### src/rtl/wb_result_stage_pkg.sv
// Shared definitions for the writeback result stage: result-source codes,
// FSM state encoding and the latched instruction record.
package wb_result_stage_pkg;

    localparam int WB_XLEN = 32;

    localparam logic [1:0] RESULT_FROM_ALU = 2'b00;
    localparam logic [1:0] RESULT_FROM_MEM = 2'b01;
    localparam logic [1:0] RESULT_FROM_PC4 = 2'b10;
    localparam logic [1:0] RESULT_ILLEGAL  = 2'b11;

    typedef enum logic [1:0] {
        IDLE     = 2'd0,
        WAIT_MEM = 2'd1,
        COMMIT   = 2'd2
    } wb_state_t;

    typedef struct packed {
        logic [1:0]         src;
        logic               reg_write;
        logic [4:0]         rd;
        logic [WB_XLEN-1:0] alu_result;
        logic [WB_XLEN-1:0] pc_plus4;
    } wb_instr_t;

endpackage

### src/rtl/wb_result_stage_mux.sv
// Combinational 3:1 result select keyed on the ResultSource code; any code
// other than MEM/PC4 (including the illegal one) selects the ALU result.
module wb_result_mux
    import wb_result_stage_pkg::*;
#(
    parameter int XLEN = 32
) (
    input  logic [1:0]      src,
    input  logic [XLEN-1:0] alu_result,
    input  logic [XLEN-1:0] mem_data,
    input  logic [XLEN-1:0] pc_plus4,
    output logic [XLEN-1:0] result
);

    always_comb begin
        result = alu_result;
        case (src)
            RESULT_FROM_MEM: result = mem_data;
            RESULT_FROM_PC4: result = pc_plus4;
            default:         result = alu_result;
        endcase
    end

endmodule

### src/rtl/wb_result_stage.sv
// Writeback stage: accepts one retiring instruction per handshake, waits on load
// data when needed, commits to the register file and counts retirements.
// Optional macro WB_ILLEGAL_SRC_TRAP_EN adds the illegal_src trap output.
module wb_result_stage
    import wb_result_stage_pkg::*;
#(
    parameter int XLEN  = 32,
    parameter int CNT_W = 32
) (
    input  logic             clk,
    input  logic             reset,
    input  logic             in_valid,
    output logic             in_ready,
    input  logic [1:0]       in_result_src,
    input  logic             in_reg_write,
    input  logic [4:0]       in_rd,
    input  logic [XLEN-1:0]  in_alu_result,
    input  logic [XLEN-1:0]  in_pc_plus4,
    input  logic             mem_rvalid,
    input  logic [XLEN-1:0]  mem_rdata,
    output logic             mem_rready,
`ifdef WB_ILLEGAL_SRC_TRAP_EN
    output logic             illegal_src,
`endif
    output logic             rf_we,
    output logic [4:0]       rf_waddr,
    output logic [XLEN-1:0]  rf_wdata,
    output logic [CNT_W-1:0] retire_count
);

    wb_state_t        state_q, state_d;
    wb_instr_t        instr_q, instr_d;
    logic             rf_we_q, rf_we_d;
    logic [4:0]       rf_waddr_q, rf_waddr_d;
    logic [XLEN-1:0]  rf_wdata_q, rf_wdata_d;
    logic [CNT_W-1:0] retire_count_q, retire_count_d;
    logic             illegal_q, illegal_d;

    logic             accept;
    logic             enter_commit;
    logic [1:0]       commit_src;
    logic             commit_reg_write;
    logic [4:0]       commit_rd;
    logic [XLEN-1:0]  mux_result;

    assign in_ready   = (state_q == IDLE) || (state_q == COMMIT);
    assign mem_rready = (state_q == WAIT_MEM);
    assign accept     = in_valid && in_ready;

    // While waiting on a load the committing instruction is the latched one;
    // otherwise the instruction being accepted this cycle commits next cycle.
    always_comb begin
        commit_src       = in_result_src;
        commit_reg_write = in_reg_write;
        commit_rd        = in_rd;
        if (state_q == WAIT_MEM) begin
            commit_src       = instr_q.src;
            commit_reg_write = instr_q.reg_write;
            commit_rd        = instr_q.rd;
        end
    end

    wb_result_mux #(.XLEN(XLEN)) u_mux (
        .src        (commit_src),
        .alu_result (in_alu_result),
        .mem_data   (mem_rdata),
        .pc_plus4   (in_pc_plus4),
        .result     (mux_result)
    );

    always_comb begin
        state_d        = state_q;
        instr_d        = instr_q;
        rf_we_d        = 1'b0;
        rf_waddr_d     = rf_waddr_q;
        rf_wdata_d     = rf_wdata_q;
        retire_count_d = retire_count_q;
        illegal_d      = 1'b0;
        enter_commit   = 1'b0;

        case (state_q)
            IDLE, COMMIT: begin
                state_d = IDLE;
                if (accept) begin
                    instr_d.src        = in_result_src;
                    instr_d.reg_write  = in_reg_write;
                    instr_d.rd         = in_rd;
                    instr_d.alu_result = in_alu_result;
                    instr_d.pc_plus4   = in_pc_plus4;
                    if (in_result_src == RESULT_FROM_MEM) begin
                        state_d = WAIT_MEM;
                    end else begin
                        state_d      = COMMIT;
                        enter_commit = 1'b1;
                    end
                end
            end
            WAIT_MEM: begin
                if (mem_rvalid) begin
                    state_d      = COMMIT;
                    enter_commit = 1'b1;
                end
            end
            default: state_d = IDLE;
        endcase

        // Commit outputs are registered on entry, so they are visible exactly
        // during the single COMMIT cycle.
        if (enter_commit) begin
            rf_waddr_d = commit_rd;
            rf_wdata_d = mux_result;
`ifdef WB_ILLEGAL_SRC_TRAP_EN
            if (commit_src == RESULT_ILLEGAL) begin
                illegal_d = 1'b1;
            end else begin
                rf_we_d        = commit_reg_write && (commit_rd != 5'd0);
                retire_count_d = retire_count_q + 1'b1;
            end
`else
            rf_we_d        = commit_reg_write && (commit_rd != 5'd0);
            retire_count_d = retire_count_q + 1'b1;
`endif
        end
    end

    always_ff @(posedge clk) begin
        if (reset) begin
            state_q        <= IDLE;
            instr_q        <= '0;
            rf_we_q        <= 1'b0;
            rf_waddr_q     <= 5'd0;
            rf_wdata_q     <= '0;
            retire_count_q <= '0;
            illegal_q      <= 1'b0;
        end else begin
            state_q        <= state_d;
            instr_q        <= instr_d;
            rf_we_q        <= rf_we_d;
            rf_waddr_q     <= rf_waddr_d;
            rf_wdata_q     <= rf_wdata_d;
            retire_count_q <= retire_count_d;
            illegal_q      <= illegal_d;
        end
    end

    assign rf_we        = rf_we_q;
    assign rf_waddr     = rf_waddr_q;
    assign rf_wdata     = rf_wdata_q;
    assign retire_count = retire_count_q;

`ifdef WB_ILLEGAL_SRC_TRAP_EN
    assign illegal_src = illegal_q;
`else
    logic unused_ok;
    assign unused_ok = illegal_q ^ (|instr_q.alu_result) ^ (|instr_q.pc_plus4);
`endif

endmodule

### config.mk
export PLATFORM = asap7
export DESIGN_NAME = wb_result_stage
export DESIGN_NICKNAME = d
export VERILOG_FILES = /design/src/rtl/wb_result_stage_pkg.sv /design/src/rtl/wb_result_stage_mux.sv /design/src/rtl/wb_result_stage.sv
export SDC_FILE = /design/constraint.sdc
export NUM_CORES = 1
export LEC_CHECK = 0
export ABC_AREA = 1
export ABC_CLOCK_PERIOD_IN_PS = 450
export CORE_ASPECT_RATIO = 2
export CORE_UTILIZATION = 45
export CORNER = WC
export DETAILED_ROUTE_END_ITERATION = 16
export DONT_BUFFER_PORTS = 1
export GPL_TIMING_DRIVEN = 0
export PLACE_DENSITY = 0.64
export SLEW_MARGIN = 10
export SYNTH_ARGS = -nofsm -noshare
export SYNTH_HDL_FRONTEND = slang
export SYNTH_SLANG_ARGS = --single-unit
### constraint.sdc
# times in ps, capacitances in fF
create_clock -name clk -period 450 [get_ports clk]
set_clock_uncertainty 20 [all_clocks]
set_input_delay 90 -clock clk [delete_from_list [all_inputs] [get_ports clk]]
set_output_delay 90 -clock clk [all_outputs]
set_load 1 [all_outputs]
Word level (Yosys, flattened, before mapping):

Cells that the tools add are included.

* add/subtract/negate cells: 1
* multipliers: 0
* divide/modulo/power cells: 0
* $lt $le $gt $ge: 0
* eq/ne operators: 6
* shift operators: 0
* muxes and demuxes: 12
* bitwise operators: 1
* reductions and logical operators: 8

Operator list (number)
* case mux 32 bit (2 select lines): 1
* adder 32 x 1 -> 32 bit (second input constant): 1
* two-way mux 2 bit: 4
* equality test 2 x 1 -> 1 bit (second input constant): 3
* two-way mux 5 bit: 1
* nonzero test 5 bit: 1
* equality test 2 bit (second input constant): 2
* two-way mux 1 bit: 4
* case mux 2 bit (2 select lines): 1
* OR reduction 2 bit: 2
* logical AND 1 bit: 2
* zero test 2 bit: 1
* != test 2 bit (second input constant): 1
* case mux 1 bit (2 select lines): 1
* AND reduction 2 bit: 1
* logical OR 1 bit: 1
* inverter 1 bit: 1

* register bits after elaboration: 80
* bits in latches: 0
* bits in writable memories: 0
* bits in read-only memories: 0
* input bits: 108
* output and inout port bits: 72
* word-level logic and storage cells: 36
* memories kept: 0

Depth between registers and ports, before layout:

* depth after elaboration: 7
* mapped depth: 11
* depth with buffers taken out: 9

Hierarchy:

Synthesis repeated with hierarchy kept, for this count alone.

* cell total of the unflattened synthesis: 775
* area total of the unflattened synthesis: 90.454 µm²

By module, submodules not included
* wb_result_stage: times used 1, cells each 531, area an instance 64.123 µm², sequential area each 23.328 µm²
* wb_result_mux: times used 1, cells each 244, area an instance 26.331 µm², sequential area each 0.000 µm²

Worst setup path after synthesis:

OpenSTA, ideal clock, no wires.

* kind: register to register
* start point: reg state_q[0]
* end point: reg rf_wdata_q[0] (netlist: rf_wdata[0])
* library setup time: 30.0 ps
* arrival: 386.5 ps
* required time: 400.0 ps
* path slack: 13.5 ps
* stages on the path, launching flop included: 9
* path buffers: 2
* period minus slack after synthesis: 436.5 ps
* cell sequence: DFFHQNx1 > INVx1 > AO21x1 > NAND2x1 > BUFx2 > BUFx2 > AND3x1 > NOR2x1 > AOI21x1

* word-level cells in the longest chain between the ends: 5
* elaborated cells on any way between the ends: 12
* classes of those cells: eq/ne: 4; mux: 4; reduce/logical: 4

RTL lines
* start, declared: line wb_result_stage.sv:31 `wb_state_t state_q, state_d;`
* start signal, assigned: line wb_result_stage.sv:136 `state_q <= state_d;`
* equality test 2 bit or zero test 2 bit (tied branches): line wb_result_stage.sv:46, wb_result_stage.sv:81
* logical OR 1 bit: line wb_result_stage.sv:46 `assign in_ready = (state_q == IDLE) || (state_q == COMMIT);`
* logical AND 1 bit: line wb_result_stage.sv:48 `assign accept = in_valid && in_ready;`
* two-way mux 1 bit: line wb_result_stage.sv:84 `if (accept) begin`
* case mux 1 bit (2 select lines): line wb_result_stage.sv:81 `case (state_q)`
* end signal, assigned: line wb_result_stage.sv:140 `rf_wdata_q <= rf_wdata_d;`
* end, declared: line wb_result_stage.sv:35 `logic [XLEN-1:0] rf_wdata_q, rf_wdata_d;`

Parallel ways exist; a longest one is shown, timed or not.
A chain may end at the register's enable or synchronous reset.

Worst setup path in the final report:

* start point: reg state_q[0]
* end point: reg rf_wdata_q[22] (netlist: rf_wdata[22])

The elaborated chain is that of the path after synthesis.

==> impl_metrics.tcl <==
set metrics [dict create \
    rsz0062_at_grt "true" \
    yosysSeqAreaShare_pct 29.12 \
    async_flop_share_pct 0 \
    p_per_area_nw_per_um2 4138 \
    whs_ps 4.639 \
    dpl.hpwl_mm 1.696 \
    endpoint_kind "flip-flop" \
    netlist.area_leader.share_pct 29.12 \
    synth_most_common_cell "INVx1" \
    drc_errors 0 \
    ant_nets 0 \
    vias_per_cell 6.469 \
    failed_checks "setup timing" \
    power_uw 399.4 \
    coreArea_um2 175.0 \
    gp_congestion 0.5818 \
    drt-initial-drc-count 77 \
    slowest_stage "DFFHQNx2" \
    irDropWorstVdd_mv 1.392 \
    cap_violations 0 \
    rows 69 \
    yosys.area.top_type "DFFHQNx1" \
    cts_sinks 80 \
    grt_max_degree 13 \
    cts_buffer_depth 2 \
    synth_area_um2 80.12 \
    fin_crit_sh_pct 101.1 \
    synthXorXnorAreaFrac_pct 0.4004 \
    n_antenna_cell 0 \
    drt-total-wl_mm 2.180 \
    placed_area_um2 84.14 \
    r2r-start "state_q[0]" \
    clock_latency_ps 95 \
    grt_pass1_wl_mm 3.216 \
    startpoint_type "flip-flop" \
    worst_pin_slew_ps 107.2 \
    chipHeight_um 20.87 \
    ys_types 26 \
    setup-violations-final 12 \
    cp_max_fo 10 \
    power.share.switching_pct 30.28 \
    p_comb_share_pct 26.4 \
    area_delta_synth_final_pct 20.46 \
    cp_slowest_stage_delay_ps 124 \
    worstSetupPathType "reg -> reg" \
    die_x_um 11.43 \
    clk_pin_slew_ps 38 \
    synth-simple-area-share_pct 34.16 \
    crit_chain "NOR2x2 > BUFx6f > NAND2x2 > NAND2x2 > INVx3 > NAND2x2 > AND2x4 > BUFx12f > NAND2x1 > AOI21x1" \
    fin_ws_ps -5.160 \
    slew_headroom_pct 66.49 \
    cts-root-buf "BUFx4" \
    finalSetupTns_ps -19.26 \
    postLayoutCellArea_um2 96.51 \
    required_ps 502 \
    grt_pass1_vias 6431 \
    synth-seq-cells 80 \
    max_freq_mhz 2197 \
    p_seq_share_pct 46.0 \
    hold_class "in -> reg" \
    synth_compound_area_share_pct 25.10 \
    synthTopCellsByArea "DFFHQNx1 (29%), NAND2x1 (12%), NOR2x1 (11%), AOI21x1 (9.5%), OAI21x1 (7.6%)" \
    cts_buffers 9 \
    path_common_cell "NAND2x2" \
    min_from "mem_rdata[3]" \
    slew_violations 0 \
    cp_num_buf_inv 3 \
    final_hold_viol_count 0 \
    cts_tree "built" \
    power.share.clock_pct 27.6 \
    synthAdderAreaFrac_pct 0 \
    p_sw_uw 120.9 \
    worst-endpoint-arrival_ps 507 \
    finish.net_count 958 \
    die_area_um2 238.6 \
    min_path_cells 4 \
    cts_max_level 3 \
    io_buffers 0 \
    syn-num-nets 835 \
    status "finished, violations left" \
    r2r-end "rf_wdata[22]" \
    hold_end "rf_wdata[3]" \
    ys_top_cells_by_count "INVx1 (117), NAND2x1 (111), NOR2x1 (99), DFFHQNx1 (80), AOI21x1 (65)" \
    drive_gt1_share_pct 27.60 \
    crit_family "simple AND/OR/NAND/NOR gates" \
    io_pins 180 \
    initial_core_util_pct 45.77 \
    vias 6424 \
    ff2ff_path_depth 10 \
    ys.flop_type "DFFHQNx1" \
    synth_comb_area_leader "simple AND/OR/NAND/NOR gates" \
    first_pass_iters 4 \
    utilization_pct 55.13 \
    globalRouteOverflowTotal 0 \
    internal_power_uw 277.4 \
    synth_cells 727 \
    yosys_warnings 1 \
    power_leakage_nw 1059 \
    grt_usage_pct 10.74 \
    finalCriticalPeriod_ps 455.2 \
    ff2ff_setup_slack_ps -5 \
    syn_avg_cell_area_um2 0.1102 \
    wl_per_cell_um 2.195 \
]
## how the worst max path moves through the flow
stage                from      endpoint  slack, ps  cells after the start
6_report       state_q[0]  rf_wdata[22]         -5                     10
5_1_grt        state_q[0]  rf_wdata[22]        -19                     10
3_3_place_gp   state_q[0]  rf_wdata[24]        -42                      8
4_1_cts        state_q[0]   rf_wdata[1]        -17                     10
2_1_floorplan  state_q[0]   rf_wdata[0]         13                      8
3_5_place_dp   state_q[0]  rf_wdata[15]        -45                      8
## layout make-up
class	instances	area [µm²]
buffer	42	4.811
clock buffer	15	1.706
clock inverter	1	0.07290
fill	944	78.54
inverter	120	5.351
multi-input combinational	485	48.51
sequential	80	23.34
tap	138	4.024
timing repair buffer	112	8.690
## worst reg2reg max path, stage delays in order, from the launching register on
cell      delay (ps)
DFFHQNx2         124
NOR2x2            37
BUFx6f            33
NAND2x2           13
NAND2x2           32
INVx3             24
NAND2x2           26
AND2x4            47
BUFx12f           37
NAND2x1           21
AOI21x1           19
## layer usage
metal	wire (µm)	part of all wire [%]	vias up	GRT usage, %
M7	0	0	-	0
M1	-	-	2526	-
M6	0	0	0	0
M3	1277	59	392	26.86
M2	588	27	3392	16.30
M5	122	5.6	0	4.259
M4	191	8.8	114	3.988
## power by group through the flow
stage               logic (mW)  clock network (mW)  registers, mW
floorplan               0.0719                   0          0.189
global placement        0.0812                   0          0.190
detailed placement      0.0822                   0          0.190
CTS                     0.0982               0.111          0.184
global route             0.110               0.117          0.184
finish                   0.105               0.110          0.184
## state kept, by name, summed over array words and instances (netlist names)
signal        flops
state_q           2
rf_we             1
retire_count     32
instr_q           8
rf_waddr          5
rf_wdata         32
## layout by cell type (no fill, tap or decap), types with 5 or more instances in the layout
cell type | Yosys | routed
BUFx2 | 28 | 126
INVx1 | 117 | 115
NAND2x1 | 111 | 104
NOR2x1 | 99 | 95
DFFHQNx1 | 80 | 79
AOI21x1 | 65 | 65
OAI21x1 | 52 | 52
AO21x1 | 47 | 47
AND3x1 | 41 | 40
AND2x2 | 23 | 22
OA21x2 | 13 | 13
NAND2x2 | 4 | 11
BUFx6f | 7 | 10
BUFx4f | 1 | 9
BUFx4 | 0 | 9
NOR3x1 | 8 | 8
BUFx3 | 6 | 7
BUFx12f | 0 | 6
NOR2x2 | 1 | 5
## metrics by stage
stage / instances / setup WS, ps
global route: 993 / -18.89
CTS: 955 / -17.27
global placement: 865 / -41.59
finish: 993 / -5.160
detailed placement: 865 / -45.35
floorplan: 727 / 13.47
## kinds of logic (layout without fill, tap and decap cells)
logic type | Yosys count | after routing
buffers and inverters | 162 | 290
AOI/OAI and AO/OA | 184 | 184
DFF | 80 | 80
and+or+nand+nor | 299 | 299
xor gates and xnor gates | 2 | 2
## repair_timing
item,in CTS,in global routing
pin swaps,35,12
gates resized for setup,27,22
hold buffers,61,28
gates cloned,1,1
endpoints found under the hold margin,36,18
endpoints found under the setup margin,58,54
setup buffers,12,9
No activity file was read; power rests on OpenSTA's default activity.
